==> config.mk <==
export PLATFORM = asap7
export DESIGN_NAME = serial_addsub_ctrl
export DESIGN_NICKNAME = d
export VERILOG_FILES = /design/src/rtl/serial_addsub_ctrl.sv
export SDC_FILE = /design/constraint.sdc
export NUM_CORES = 1
export LEC_CHECK = 0
export BUFFER_PORTS_ARGS = -buffer_cell BUFx2_ASAP7_75t_R
export CAP_MARGIN = 20
export CORE_ASPECT_RATIO = 1.75
export CORE_UTILIZATION = 45
export CORNER = WC
export DETAILED_ROUTE_END_ITERATION = 10
export PLACE_DENSITY = 0.68
export SLEW_MARGIN = 20
export SYNTH_ARGS = -nofsm -noshare
export SYNTH_HDL_FRONTEND = slang
export SYNTH_SLANG_ARGS = --single-unit
==> constraint.sdc <==
# times in ps, capacitances in fF
create_clock -name clk -period 450 [get_ports clk]
set_clock_uncertainty 10 [all_clocks]
set_input_delay 22.5 -clock clk [delete_from_list [all_inputs] [get_ports clk]]
set_output_delay 22.5 -clock clk [all_outputs]
set_load 1 [all_outputs]
==> src/rtl/serial_addsub_ctrl.sv <==
// Bit-serial adder/subtractor controller: one result bit per clock, LSB first,
// through a single one-bit add/subtract cell and a carry/borrow register.
module serial_addsub_ctrl #(
    parameter int WIDTH = 8
) (
    input  logic             clk,
    input  logic             rst,
    input  logic             start,
    input  logic             op,
    input  logic [WIDTH-1:0] a,
    input  logic [WIDTH-1:0] b,
    output logic             busy,
    output logic             done,
    output logic [WIDTH-1:0] result,
    output logic             cout
);

    // state | meaning
    // IDLE  | waiting for start; result/cout hold the last completed operation
    // RUN   | one operand bit pair consumed per clock, LSB first
    // DONE  | one-cycle completion pulse; result/cout final
    typedef enum logic [1:0] {
        IDLE = 2'd0,
        RUN  = 2'd1,
        DONE = 2'd2
    } state_t;

    localparam int CW = $clog2(WIDTH);

    state_t           state;
    state_t           state_nxt;
    logic [WIDTH-1:0] a_sh;
    logic [WIDTH-1:0] b_sh;
    logic [WIDTH-1:0] res_sh;
    logic             op_q;
    logic             carry;
    logic [CW-1:0]    bit_cnt;
    logic             last_bit;
    logic             a_bit;
    logic             b_bit;
    logic             axb;
    logic             sum_bit;
    logic             carry_nxt;

    assign last_bit = (bit_cnt == '0);

    always_ff @(posedge clk) begin
        if (rst) begin
            state <= IDLE;
        end else begin
            state <= state_nxt;
        end
    end

    always_comb begin
        state_nxt = state;
        case (state)
            IDLE: if (start) state_nxt = RUN;
            RUN:  if (last_bit) state_nxt = DONE;
            DONE: state_nxt = IDLE;
            default: state_nxt = IDLE;
        endcase
    end

    // Single one-bit cell; the same xor term serves both add and subtract.
    assign a_bit     = a_sh[0];
    assign b_bit     = b_sh[0];
    assign axb       = a_bit ^ b_bit;
    assign sum_bit   = axb ^ carry;
    assign carry_nxt = op_q ? ((~a_bit & b_bit) | (~axb & carry))
                            : ((a_bit & b_bit) | (axb & carry));

    always_ff @(posedge clk) begin
        if (rst) begin
            a_sh    <= '0;
            b_sh    <= '0;
            res_sh  <= '0;
            op_q    <= 1'b0;
            carry   <= 1'b0;
            bit_cnt <= '0;
        end else begin
            case (state)
                IDLE: begin
                    if (start) begin
                        a_sh    <= a;
                        b_sh    <= b;
                        op_q    <= op;
                        carry   <= 1'b0;
                        bit_cnt <= CW'(WIDTH - 1);
                    end
                end
                RUN: begin
                    // New bit enters at the MSB so bit i lands at index i after WIDTH shifts.
                    a_sh   <= a_sh >> 1;
                    b_sh   <= b_sh >> 1;
                    res_sh <= {sum_bit, res_sh[WIDTH-1:1]};
                    carry  <= carry_nxt;
                    if (!last_bit) begin
                        bit_cnt <= bit_cnt - CW'(1);
                    end
                end
                default: begin
                end
            endcase
        end
    end

    assign busy   = (state != IDLE);
    assign done   = (state == DONE);
    assign result = res_sh;
    assign cout   = carry;

endmodule

# --- Yosys cells after proc, flatten, opt, wreduce, memory -nomap -nowiden ---
# Cells that the tools add are included.
word_totals:
  inputBits: 20
  regBits: 31
  elab_cells: 44
  out_inout_bits: 11
classes:
  bitwise: 10
  n_mux: 13
  eq_ne: 5
  reduce_logical: 8
  n_addsub: 1
ops:
  columns: ["operator", "count"]
  rows:
  - ["$pmux 8 s2", 2]
  - ["$mux 8", 2]
  - ["$mux 3", 2]
  - ["$ne 2x2->1 const B", 3]
  - ["$pmux 3 s2", 1]
  - ["$reduce_and 2->1", 3]
  - ["$and 1x1->1", 4]
  - ["$mux 2", 2]
  - ["$pmux 2 s2", 1]
  - ["$reduce_bool 2->1", 2]
  - ["$logic_not 3->1", 1]
  - ["$reduce_and 3->1", 1]
  - ["$sub 3x1->3 const B", 1]
  - ["$eq 2x1->1 const B", 1]
  - ["$eq 2x2->1 const B", 1]
  - ["$logic_not 2->1", 1]
  - ["$mux 1", 2]
  - ["$not 1->1", 2]
  - ["$or 1x1->1", 2]
  - ["$pmux 1 s2", 1]
  - ["$xor 1x1->1", 2]

# --- Longest topological paths before layout ---
# Gate-level depths: netlist of run 1.
depth:
  depth_word: 6
  mapped_depth: 6
  depth_no_buf: 4

# --- Worst setup path before layout of run 1 ---
# OpenSTA, ideal clock, no wires.
synth_timing:
  path_type: "register to register"
  from: "reg state[0]"
  to: "reg res_sh[4] (netlist: result[4])"
  path_slack_ps: 119.5
  arrival_time_ps: 292.9
  t_required_ps: 412.4
  n_path_buf: 2
  synth_period_minus_slack_ps: 330.5
  stages_incl_launch_ff: 6
  setup_time_ps: 27.6
  cell_sequence: "DFFHQNx1 INVx3 NAND2x1 BUFx3 OA211x2 BUFx2"
synth_via:
  elab_chain_cells: 1
synth_lines:
  columns: ["element", "line", "text"]
  rows:
  - ["from (decl)", "30", "state_t state;"]
  - ["from (signal assigned)", "51", "state <= state_nxt;"]
  - ["$eq 2x1->1", "82", "case (state)"]
  - ["to (signal assigned)", "96", "res_sh <= {sum_bit, res_sh[WIDTH-1:1]};"]
  - ["to (decl)", "34", "logic [WIDTH-1:0] res_sh;"]
# No other way between the ends.
# A chain may end at the register's enable or synchronous reset.

# --- Worst setup path in the final report of run 1 ---
layout_timing:
  from: "reg state[0]"
  to: "reg a_sh[0]"
layout_via:
  elab_chain_cells: 3
  word_cells_on_any_way: 6
  classes_between: "eq/ne (2); mux (1); reduce/logical (3)"
layout_lines:
  columns: ["element", "line", "text"]
  rows:
  - ["$eq 2x1->1 or $logic_not 2->1 (tied branches)", "82", null]
  - ["$reduce_bool 2->1 (no line) or $ne 2x2->1 (tied branches)", null, null]
  - ["$reduce_and 2->1 (no line)", null, null]
  - ["to (signal assigned)", "94", "a_sh <= a_sh >> 1;"]
  - ["to (decl)", "32", "logic [WIDTH-1:0] a_sh;"]
# Parallel ways exist; a longest one is shown, timed or not.

==> flow_summary.json, run 1 <==
{
  "clkSlewWorstSetupHoldPaths_ps": 49,
  "postCtsSetupRepairBufs": 0,
  "synth-warning-count": 1,
  "stdcell_count": 273,
  "placement.setup.worst_slack_ps": 84.2,
  "floorplan.initialDensity_pct": 46.1,
  "part_of_the_yosys_area_used_for_sequential_elements_pct": 40.4,
  "achievable_freq_mhz": 2660,
  "max-clock-path-buffers": 2,
  "m4_wirelength_um": 31,
  "minimum_clock_period_ps": 376,
  "vdd_drop_max_mv": 2.57,
  "final_area_um2": 27.9,
  "setup_viol_count_final": 0,
  "synth_top_flop_cell": "DFFHQNx1_ASAP7_75t_R",
  "grt_pass1_vias": 1535,
  "critical_path_class": "register to register",
  "yosysTopAreaCell": "DFFHQNx1_ASAP7_75t_R",
  "async_reset_ff_share_pct": 0,
  "relSlewSlack_pct": 35.4,
  "slew_viol_final": 0,
  "route.antenna.remaining_nets": 0,
  "core_area_um2": 48.6,
  "min-delay-start": "rst",
  "antenna-diode-count": 0,
  "fin_nets": 224,
  "cts.root.buffer_cell": "BUFx2_ASAP7_75t_R",
  "worstReg2RegEnd": "a_sh[0]$_SDFFE_PP0P_",
  "critPathMaxFanout": 17,
  "placedInstanceArea_um2": 25.1,
  "hold_path_end": "state[1]$_SDFFE_PP0P_",
  "firstDrtPassIters": 2,
  "ys_ff_latch": 31,
  "post_drt_via_cell_ratio": 5.50,
  "timing.critical_path.required_ps": 488,
  "yosys-top-cells-count": "DFFHQNx1_ASAP7_75t_R (31), OA21x2_ASAP7_75t_R (18), NAND2x1_ASAP7_75t_R (16), INVx1_ASAP7_75t_R (15), AOI221x1_ASAP7_75t_R (14)",
  "design.die.area_um2": 83.1,
  "cts_made_buffers": 5,
  "totalWireLength_um": 406,
  "endpoint_kind": "register",
  "worst_setup_path_start_kind": "register",
  "clock_sink_count": 31,
  "cellLeakagePower_nw": 295,
  "place_congestion": 0.491,
  "ctsHoldBuffers": 23,
  "dpl.cell_count": 240,
  "netlist-cell-type-count": 25,
  "row_count": 34,
  "post-route-util_pct": 57.5,
  "via_count": 1502,
  "synth_cells": 158,
  "die_width_um": 7.33,
  "post_cts.resized_instances": 0,
  "groute.usage.overall_pct": 6.57,
  "m2_length_um": 130,
  "synthesis.area_um2": 22.4,
  "setup.reg_to_reg.worst_slack_ps": 74,
  "hpwl_um": 295,
  "fin_crit_sh_pct": 83.6,
  "die_y_um": 11.3,
  "synth.net_count": 178,
  "number_of_buffers_inserted_by_port_buffering": 30,
  "synth_top_area_share_pct": 40.4,
  "grt_pass1_wl_um": 676,
  "grt_setup_unrepaired": "false",
  "setup-tns-final_ps": 0,
  "rr_startpoint": "state[0]$_SDFFE_PP0P_",
  "final-hold-violation-count": 0,
  "wire_per_inst_um": 1.49,
  "m3WireLength_um": 232,
  "top_layer_used": "M5",
  "grt_start_max_net_pins": 24,
  "route.detailed.drc": 0,
  "hold-path-cell-count": 3,
  "setup_ws_ps": 73.7,
  "area.growth.synth_to_final_pct": 24.7,
  "drive_gt1_share_pct": 53.2,
  "max_capacitance_violation_count": 0,
  "drt-initial-drc-count": 14,
  "cts_max_level": 2,
  "run_status": "complete, no violations",
  "max_slew.worst_pin.slew_ps": 207,
  "global_route.overflow_total": 0,
  "ios": 31,
  "synth.avg_cell_area_um2": 0.142,
  "yosysMostFrequentCell": "DFFHQNx1_ASAP7_75t_R",
  "worst_skew_pair.late_latency_ps": 76,
  "hp-class": "input port to register",
  "power_density_mw_per_mm2": 6250,
  "cts_tree": "built",
  "worst-r2r-cell-count": 5,
  "synth.top_cells.by_area": "DFFHQNx1_ASAP7_75t_R (40%), AOI221x1_ASAP7_75t_R (13%), OA21x2_ASAP7_75t_R (8.2%)",
  "critPathArrivalTime_ps": 415
}
## metal layers
metal  track usage, %  vias to the layer above
M3               14.9                       54
M2               11.5                      798
M1                  -                      634
M7                  0                        -
M6                  0                        0
M4               3.03                       16
M5               2.27                        0
## worst max path at each step
stage	startpoint	endpoint
2_1_floorplan	state[0]$_SDFFE_PP0P_	result[4]$_SDFFE_PP0P_
3_3_place_gp	state[0]$_SDFFE_PP0P_	bit_cnt[1]$_SDFFE_PP0P_
3_5_place_dp	state[0]$_SDFFE_PP0P_	bit_cnt[1]$_SDFFE_PP0P_
4_1_cts	state[0]$_SDFFE_PP0P_	a_sh[0]$_SDFFE_PP0P_
5_1_grt	state[1]$_SDFFE_PP0P_	b_sh[4]$_SDFFE_PP0P_
6_report	state[0]$_SDFFE_PP0P_	a_sh[0]$_SDFFE_PP0P_
## registers in the layout, indices dropped and copies added (netlist names)
register	cells
a_sh	8
b_sh	8
bit_cnt	3
cout	1
op_q	1
result	8
state	2
## where the power goes
group          internal [mW]  leakage, nW  switching [mW]
Combinational         0.0226          191          0.0197
Clock                 0.0307         17.4          0.0221
Sequential            0.0739         86.4         0.00533
Total                  0.127          295          0.0472
## layout make-up
| cell class | instances | area (um^2) |
|---|---|---|
| Tap cell | 68 | 1.98 |
| Inverter | 17 | 0.787 |
| Timing Repair Buffer | 58 | 4.24 |
| Multi-Input combinational cell | 91 | 10.9 |
| Sequential cell | 31 | 9.04 |
| Fill cell | 261 | 20.6 |
| Clock buffer | 8 | 0.977 |
## cell usage in the layout, fill, tap and decap left out
cell,count
BUFx2_ASAP7_75t_R,62
DFFHQNx1_ASAP7_75t_R,31
OA21x2_ASAP7_75t_R,18
NAND2x1_ASAP7_75t_R,16
INVx1_ASAP7_75t_R,15
AOI221x1_ASAP7_75t_R,14
OA211x2_ASAP7_75t_R,10
AO21x1_ASAP7_75t_R,8
AND2x2_ASAP7_75t_R,7
OAI22x1_ASAP7_75t_R,3
BUFx10_ASAP7_75t_R,3
AND3x1_ASAP7_75t_R,2
XNOR2x2_ASAP7_75t_R,2
AOI211x1_ASAP7_75t_R,2
NOR2x1_ASAP7_75t_R,2
NAND2x2_ASAP7_75t_R,1
INVx2_ASAP7_75t_R,1
INVx3_ASAP7_75t_R,1
OR3x1_ASAP7_75t_R,1
OR2x2_ASAP7_75t_R,1
XOR2x2_ASAP7_75t_R,1
MAJx2_ASAP7_75t_R,1
AND4x1_ASAP7_75t_R,1
NOR3x1_ASAP7_75t_R,1
BUFx3_ASAP7_75t_R,1
## logic make-up (layout without fill, tap and decap cells)
kind of cell	count (synthesis)	count (layout)	synth area share, %
AOI/OAI and AO/OA	55	55	32.8
DFF	31	31	40.4
xor gates and xnor gates	3	3	2.15
adders and majority gates	1	1	0.586
and+or+nand+nor	32	32	13.2
buffers and inverters	36	83	10.9
## stage by stage
| step | power [mW] | hold WS (ps) |
|---|---|---|
| 2_1_floorplan | 0.117 | 32.5 |
| 3_3_place_gp | 0.121 | 61.9 |
| 5_1_grt | 0.180 | 1.39 |
| 4_1_cts | 0.175 | 0.380 |
| 3_5_place_dp | 0.122 | 61.9 |
| 6_report | 0.175 | 2.87 |
## critical path, cell delays in order, from the launching register on
cell                  delay (ps)
DFFHQNx1_ASAP7_75t_R         121
INVx3_ASAP7_75t_R             41
NAND2x1_ASAP7_75t_R           23
BUFx2_ASAP7_75t_R             71
OA21x2_ASAP7_75t_R            54
AOI221x1_ASAP7_75t_R          23
Power figures use the tool's default switching activity.
==> inputs of run 2 (changes only) <==
--- a/config.mk
+++ b/config.mk
@@ -11,7 +11,7 @@
 export CORE_UTILIZATION = 45
 export CORNER = WC
 export DETAILED_ROUTE_END_ITERATION = 10
-export PLACE_DENSITY = 0.68
+export PLACE_DENSITY = 0.7
 export SLEW_MARGIN = 20
 export SYNTH_ARGS = -nofsm -noshare
 export SYNTH_HDL_FRONTEND = slang
==> constraint.sdc (replaced) <==
# times in ps, capacitances in fF
create_clock -name clk -period 340 [get_ports clk]
set_clock_uncertainty 10 [all_clocks]
set_input_delay 17 -clock clk [delete_from_list [all_inputs] [get_ports clk]]
set_output_delay 17 -clock clk [all_outputs]
set_load 1 [all_outputs]
==> flow_summary.json, run 2 (synthesized netlist as in run 1, its figures left out) <==
{
  "fillCellCount": 263,
  "max_slew.worst_pin.slew_ps": 127,
  "ios": 31,
  "place_congestion": 0.486,
  "share_clk_of_total_power_pct": 25.2,
  "power_density_mw_per_mm2": 7580,
  "area.growth.synth_to_final_pct": 31.2,
  "fin_crit_sh_pct": 97.6,
  "crit_path_start": "state[1]$_SDFFE_PP0P_",
  "cts_tree": "built",
  "worst_setup_path_start_kind": "register",
  "cts_made_buffers": 5,
  "cellLeakagePower_nw": 317,
  "grt_setup_unrepaired": "true",
  "critPathSlowestCell": "DFFHQNx1_ASAP7_75t_R",
  "timing.critical_path.to": "a_sh[3]$_SDFFE_PP0P_",
  "groute.usage.overall_pct": 6.85,
  "critical_path_class": "register to register",
  "hpwl_um": 307,
  "endpoint_kind": "register",
  "sequentialPowerShare_pct": 47.1,
  "timing.critical_path.required_ps": 381,
  "wire_per_inst_um": 1.47,
  "setup_ws_ps": 8.18,
  "totalWireLength_um": 428,
  "setup.reg_to_reg.worst_slack_ps": 8,
  "achievable_freq_mhz": 3010,
  "hp-class": "input port to register",
  "p_sw_uw": 64.2,
  "fin_worst_hold_slack_ps": 10.5,
  "global_route.overflow_total": 0,
  "power.share.switching_pct": 28.8,
  "worst-r2r-cell-count": 4,
  "clkSlewWorstSetupHoldPaths_ps": 48,
  "vdd_drop_max_mv": 4.79,
  "cts_max_level": 2,
  "drive_gt1_share_pct": 57.1,
  "placement.setup.worst_slack_ps": 12.4,
  "firstDrtPassIters": 4,
  "die_y_um": 11.3,
  "run_status": "complete, no violations",
  "rr_startpoint": "state[1]$_SDFFE_PP0P_",
  "grt_pass1_wl_um": 699,
  "antenna-diode-count": 0,
  "cpPeakStageDelay_ps": 125,
  "setup_viol_count_final": 0,
  "row_count": 34,
  "relSlewSlack_pct": 60.2,
  "fin_nets": 243,
  "route.detailed.drc": 0,
  "floorplan.initialDensity_pct": 46.1,
  "minimum_clock_period_ps": 332,
  "drt-initial-drc-count": 9,
  "via_count": 1606,
  "grt_pass1_vias": 1681,
  "critPathMaxFanout": 17,
  "final_common_cell": "BUFx2_ASAP7_75t_R",
  "pwr-share-comb_pct": 27.7,
  "crit_path_cell_trace": "NAND2x1 -> BUFx6f -> OA21x2 -> AOI221x1",
  "number_of_buffers_inserted_by_port_buffering": 30,
  "cts.root.buffer_cell": "BUFx2_ASAP7_75t_R",
  "final-hold-violation-count": 0,
  "layout_common_cells": "BUFx2_ASAP7_75t_R (76), DFFHQNx1_ASAP7_75t_R (31), OA21x2_ASAP7_75t_R (18), NAND2x1_ASAP7_75t_R (16), INVx1_ASAP7_75t_R (15)",
  "setup-tns-final_ps": 0,
  "core_area_um2": 48.6,
  "critPathArrivalTime_ps": 373,
  "worst_skew_pair.late_latency_ps": 76,
  "worstReg2RegEnd": "a_sh[3]$_SDFFE_PP0P_",
  "slew_viol_final": 0,
  "grt_start_max_net_pins": 20,
  "die_width_um": 7.33,
  "max_capacitance_violation_count": 0,
  "route.antenna.remaining_nets": 0,
  "clock_sink_count": 31,
  "max-clock-path-buffers": 2,
  "design.die.area_um2": 83.1,
  "intPower_uw": 158,
  "post_drt_via_cell_ratio": 5.50
}
[run 2: cell types whose count changed in the layout (fill, tap and decap cells not counted)]
cell / before / now
INVx3_ASAP7_75t_R: 1 / 2
BUFx2_ASAP7_75t_R: 62 / 76
BUFx10_ASAP7_75t_R: 3 / 1
OR2x6_ASAP7_75t_R: 0 / 1
BUFx3_ASAP7_75t_R: 1 / 4
OR2x2_ASAP7_75t_R: 1 / 0
BUFx6f_ASAP7_75t_R: 0 / 2
BUFx4f_ASAP7_75t_R: 0 / 1
[run 2: worst min path at each step]
stage	end	cells past startpoint	slack [ps]	from
2_1_floorplan	a_sh[6]$_SDFFE_PP0P_	2	27	a[6]
3_3_place_gp	b_sh[0]$_SDFFE_PP0P_	2	43	rst
3_5_place_dp	b_sh[1]$_SDFFE_PP0P_	2	45	rst
6_report	bit_cnt[2]$_SDFFE_PP0P_	4	10	start
5_1_grt	bit_cnt[2]$_SDFFE_PP0P_	4	8	start
4_1_cts	a_sh[7]$_SDFFE_PP0P_	5	2	a[7]
[run 2: cell type report]
class,count,area (um^2),area share (%)
repair buffers,77,5.82,19.8
flip-flops and latches,31,9.04,30.8
multi-input cells,91,11.0,37.4
clock inverters,1,0.0729,0.248
clock buffers,7,0.685,2.33
well taps,68,1.98,6.75
inverters,17,0.787,2.68
[run 2: critical path, delay by kind of cell (launching register included)]
family | cells | cell delay [ps]
DFF | 1 | 125
AOI/OAI and AO/OA | 2 | 67
buffers and inverters | 1 | 49
and+or+nand+nor | 1 | 49
[run 2: what timing repair did]
action / CTS / global route
setup buffers: 0 / 2
hold endpoints to repair: 17 / 3
gates cloned: 0 / 1
pin swaps: 0 / 0
gates resized for setup: 2 / 4
hold buffers: 34 / 3
endpoints found under the setup margin: 1 / 3
[run 2: per-stage QoR]
stage / utilization (%) / power (mW) / instance area [um^2] / instances
after floorplan: - / 0.155 / 22.4 / 158
after detailed placement: 52.5 / 0.163 / 25.5 / 244
after global routing: 60.5 / 0.230 / 29.4 / 292
after global placement: 52.5 / 0.161 / 25.5 / 244
final: 60.5 / 0.223 / 29.4 / 292
after CTS: 59.3 / 0.222 / 28.8 / 286
[run 2: power groups by stage]
stage                     logic [mW]  registers [mW]  clock network (mW)
after global routing          0.0648           0.105              0.0601
final                         0.0617           0.105              0.0562
after detailed placement      0.0542           0.108                   0
after global placement        0.0529           0.108                   0
after CTS                     0.0597           0.105              0.0569
after floorplan               0.0475           0.107                   0
[run 2: layer usage]
layer / global-route usage, % / wire length [um] / part of all wire (%) / vias up
M1: - / - / - / 672
M2: 11.8 / 139 / 32 / 853
M3: 15.5 / 241 / 56 / 64
M4: 2.98 / 30 / 7.0 / 17
M5: 2.77 / 17 / 4.0 / 0
M6: 0 / 0 / 0 / 0
M7: 0 / 0 / 0 / -
==> inputs of run 3 (changes only) <==
--- a/config.mk
+++ b/config.mk
@@ -6,12 +6,12 @@
 export NUM_CORES = 1
 export LEC_CHECK = 0
 export BUFFER_PORTS_ARGS = -buffer_cell BUFx2_ASAP7_75t_R
-export CAP_MARGIN = 20
 export CORE_ASPECT_RATIO = 1.75
+export CORE_MARGIN = 1.2
 export CORE_UTILIZATION = 45
 export CORNER = WC
 export DETAILED_ROUTE_END_ITERATION = 10
-export PLACE_DENSITY = 0.7
+export PLACE_DENSITY = 0.81
 export SLEW_MARGIN = 20
 export SYNTH_ARGS = -nofsm -noshare
 export SYNTH_HDL_FRONTEND = slang
==> flow_summary.json, run 3 (synthesized netlist as in run 1, its figures left out) <==
{
  "route.detailed.drc": 0,
  "grt_start_max_net_pins": 21,
  "slew_viol_final": 0,
  "minimum_clock_period_ps": 325,
  "global_route.overflow_total": 0,
  "worst_setup_path_start_kind": "register",
  "path_depth": 3,
  "max_capacitance_violation_count": 0,
  "m4_wirelength_um": 25,
  "placement.setup.worst_slack_ps": 5.50,
  "achievable_freq_mhz": 3080,
  "setup_ws_ps": 14.9,
  "ios": 31,
  "cts_tree": "built",
  "worst-r2r-cell-count": 5,
  "stdcell_count": 289,
  "die_width_um": 7.73,
  "place_congestion": 0.457,
  "design.die.area_um2": 90.7,
  "fin_crit_sh_pct": 95.6,
  "critPathSlowestCell": "DFFHQNx1_ASAP7_75t_R",
  "multi_input_area_um2": 11.0,
  "share_clk_of_total_power_pct": 30.8,
  "setup-tns-final_ps": 0,
  "setup_viol_count_final": 0,
  "seqCellArea_um2": 9.04,
  "worst_skew_pair.late_latency_ps": 77,
  "vdd_drop_max_mv": 5.62,
  "area.growth.synth_to_final_pct": 31.1,
  "cellLeakagePower_nw": 320,
  "floorplan.initialDensity_pct": 46.6,
  "grt_pass1_wl_um": 643,
  "firstDrtPassIters": 2,
  "hp-class": "input port to register",
  "timing.critical_path.required_ps": 313,
  "fillCellCount": 270,
  "totalWireLength_um": 377,
  "relSlewSlack_pct": 56.8,
  "final_area_um2": 29.4,
  "pwr-share-comb_pct": 25.2,
  "endpoint_kind": "output port",
  "drt-initial-drc-count": 24,
  "core_area_um2": 48.1,
  "post_drt_via_cell_ratio": 5.49,
  "hpwl_um": 265,
  "antenna-diode-count": 0,
  "grt_setup_unrepaired": "false",
  "die_y_um": 11.7,
  "max-clock-path-buffers": 2,
  "hold-path-cell-count": 3,
  "clock_sink_count": 31,
  "intPower_uw": 174,
  "p_sw_uw": 63.3,
  "final_common_cell": "BUFx2_ASAP7_75t_R",
  "fin_nets": 240,
  "critical_path_class": "register to output port",
  "via_count": 1588,
  "worstPathBufferInverterCount": 2,
  "drive_gt1_share_pct": 56.6,
  "max_slew.worst_pin.slew_ps": 138,
  "dpl.cell_count": 246,
  "final-hold-violation-count": 0,
  "clkSlewWorstSetupHoldPaths_ps": 50,
  "m3WireLength_um": 197,
  "fin_worst_hold_slack_ps": 1.10,
  "crit_path_cell_trace": "BUFx3 -> AND2x2 -> BUFx2",
  "route.antenna.remaining_nets": 0,
  "cpPeakStageDelay_ps": 115,
  "critPathArrivalTime_ps": 298,
  "row_count": 34,
  "power.share.switching_pct": 26.6,
  "grt_pass1_vias": 1551,
  "layout_common_cells": "BUFx2_ASAP7_75t_R (74), DFFHQNx1_ASAP7_75t_R (31), OA21x2_ASAP7_75t_R (18), NAND2x1_ASAP7_75t_R (16), INVx1_ASAP7_75t_R (15)",
  "cts_max_level": 2,
  "cts.root.buffer_cell": "BUFx2_ASAP7_75t_R",
  "m2_length_um": 137,
  "cpLargestDelayFamily": "flip-flops",
  "wire_per_inst_um": 1.30,
  "groute.usage.overall_pct": 5.46,
  "cts_made_buffers": 5,
  "run_status": "complete, no violations",
  "placedInstanceArea_um2": 25.7,
  "number_of_buffers_inserted_by_port_buffering": 30,
  "sequentialPowerShare_pct": 44.0,
  "power_density_mw_per_mm2": 8090,
  "critPathMaxFanout": 3
}
-- run 3: layer usage --
metal  GRT usage (%)  part of all wire, %
M2              10.2                   36
M3              11.4                   52
M4              2.50                  6.6
M5              2.46                  4.5
M6                 0                    0
M7                 0                    0
-- run 3: repair_timing --
action | 4_1_cts | 5_1_grt
hold endpoints to repair | 17 | 0
resized for setup | 0 | 2
hold buffers | 32 | 0
setup buffers | 3 | 0
cloned | 0 | 0
setup endpoints to repair | 11 | 2
-- run 3: path summary, 6_finish.rpt --
| kind | to | start | slack [ps] |
|---|---|---|---|
| max | done | state[0]$_SDFFE_PP0P_ | 15 |
| min | state[1]$_SDFFE_PP0P_ | rst | 1 |
| max reg2reg | result[7]$_SDFFE_PP0P_ | state[0]$_SDFFE_PP0P_ | 16 |
| min reg2reg | b_sh[5]$_SDFFE_PP0P_ | b_sh[5]$_SDFFE_PP0P_ | 79 |
-- run 3: layout make-up --
cell class / count / share of cell area, %
Multi-Input combinational cell: 91 / 37.4
Sequential cell: 31 / 30.8
Timing Repair Buffer: 74 / 18.8
Tap cell: 68 / 6.75
Clock buffer: 8 / 3.53
Inverter: 17 / 2.68
-- run 3: power groups by stage --
stage                     sequential, mW  combinational [mW]  clock, mW
final                              0.104              0.0598     0.0732
after floorplan                    0.107              0.0475          0
after global placement             0.108              0.0538          0
after CTS                          0.105              0.0597     0.0733
after detailed placement           0.108              0.0542          0
after global routing               0.105              0.0633     0.0763
-- run 3: metrics by stage --
step	util [%]	power, mW
after floorplan	-	0.155
after global placement	53.4	0.162
after detailed placement	53.4	0.162
after CTS	60.9	0.238
after global routing	61.1	0.245
final	61.1	0.237
-- run 3: worst reg2reg max path: cells and delay by family (launching register included) --
family / cells / stage delay, ps
DFF: 1 / 115
and+or+nand+nor: 1 / 44
buffers and inverters: 2 / 67
AOI/OAI and AO/OA: 2 / 66
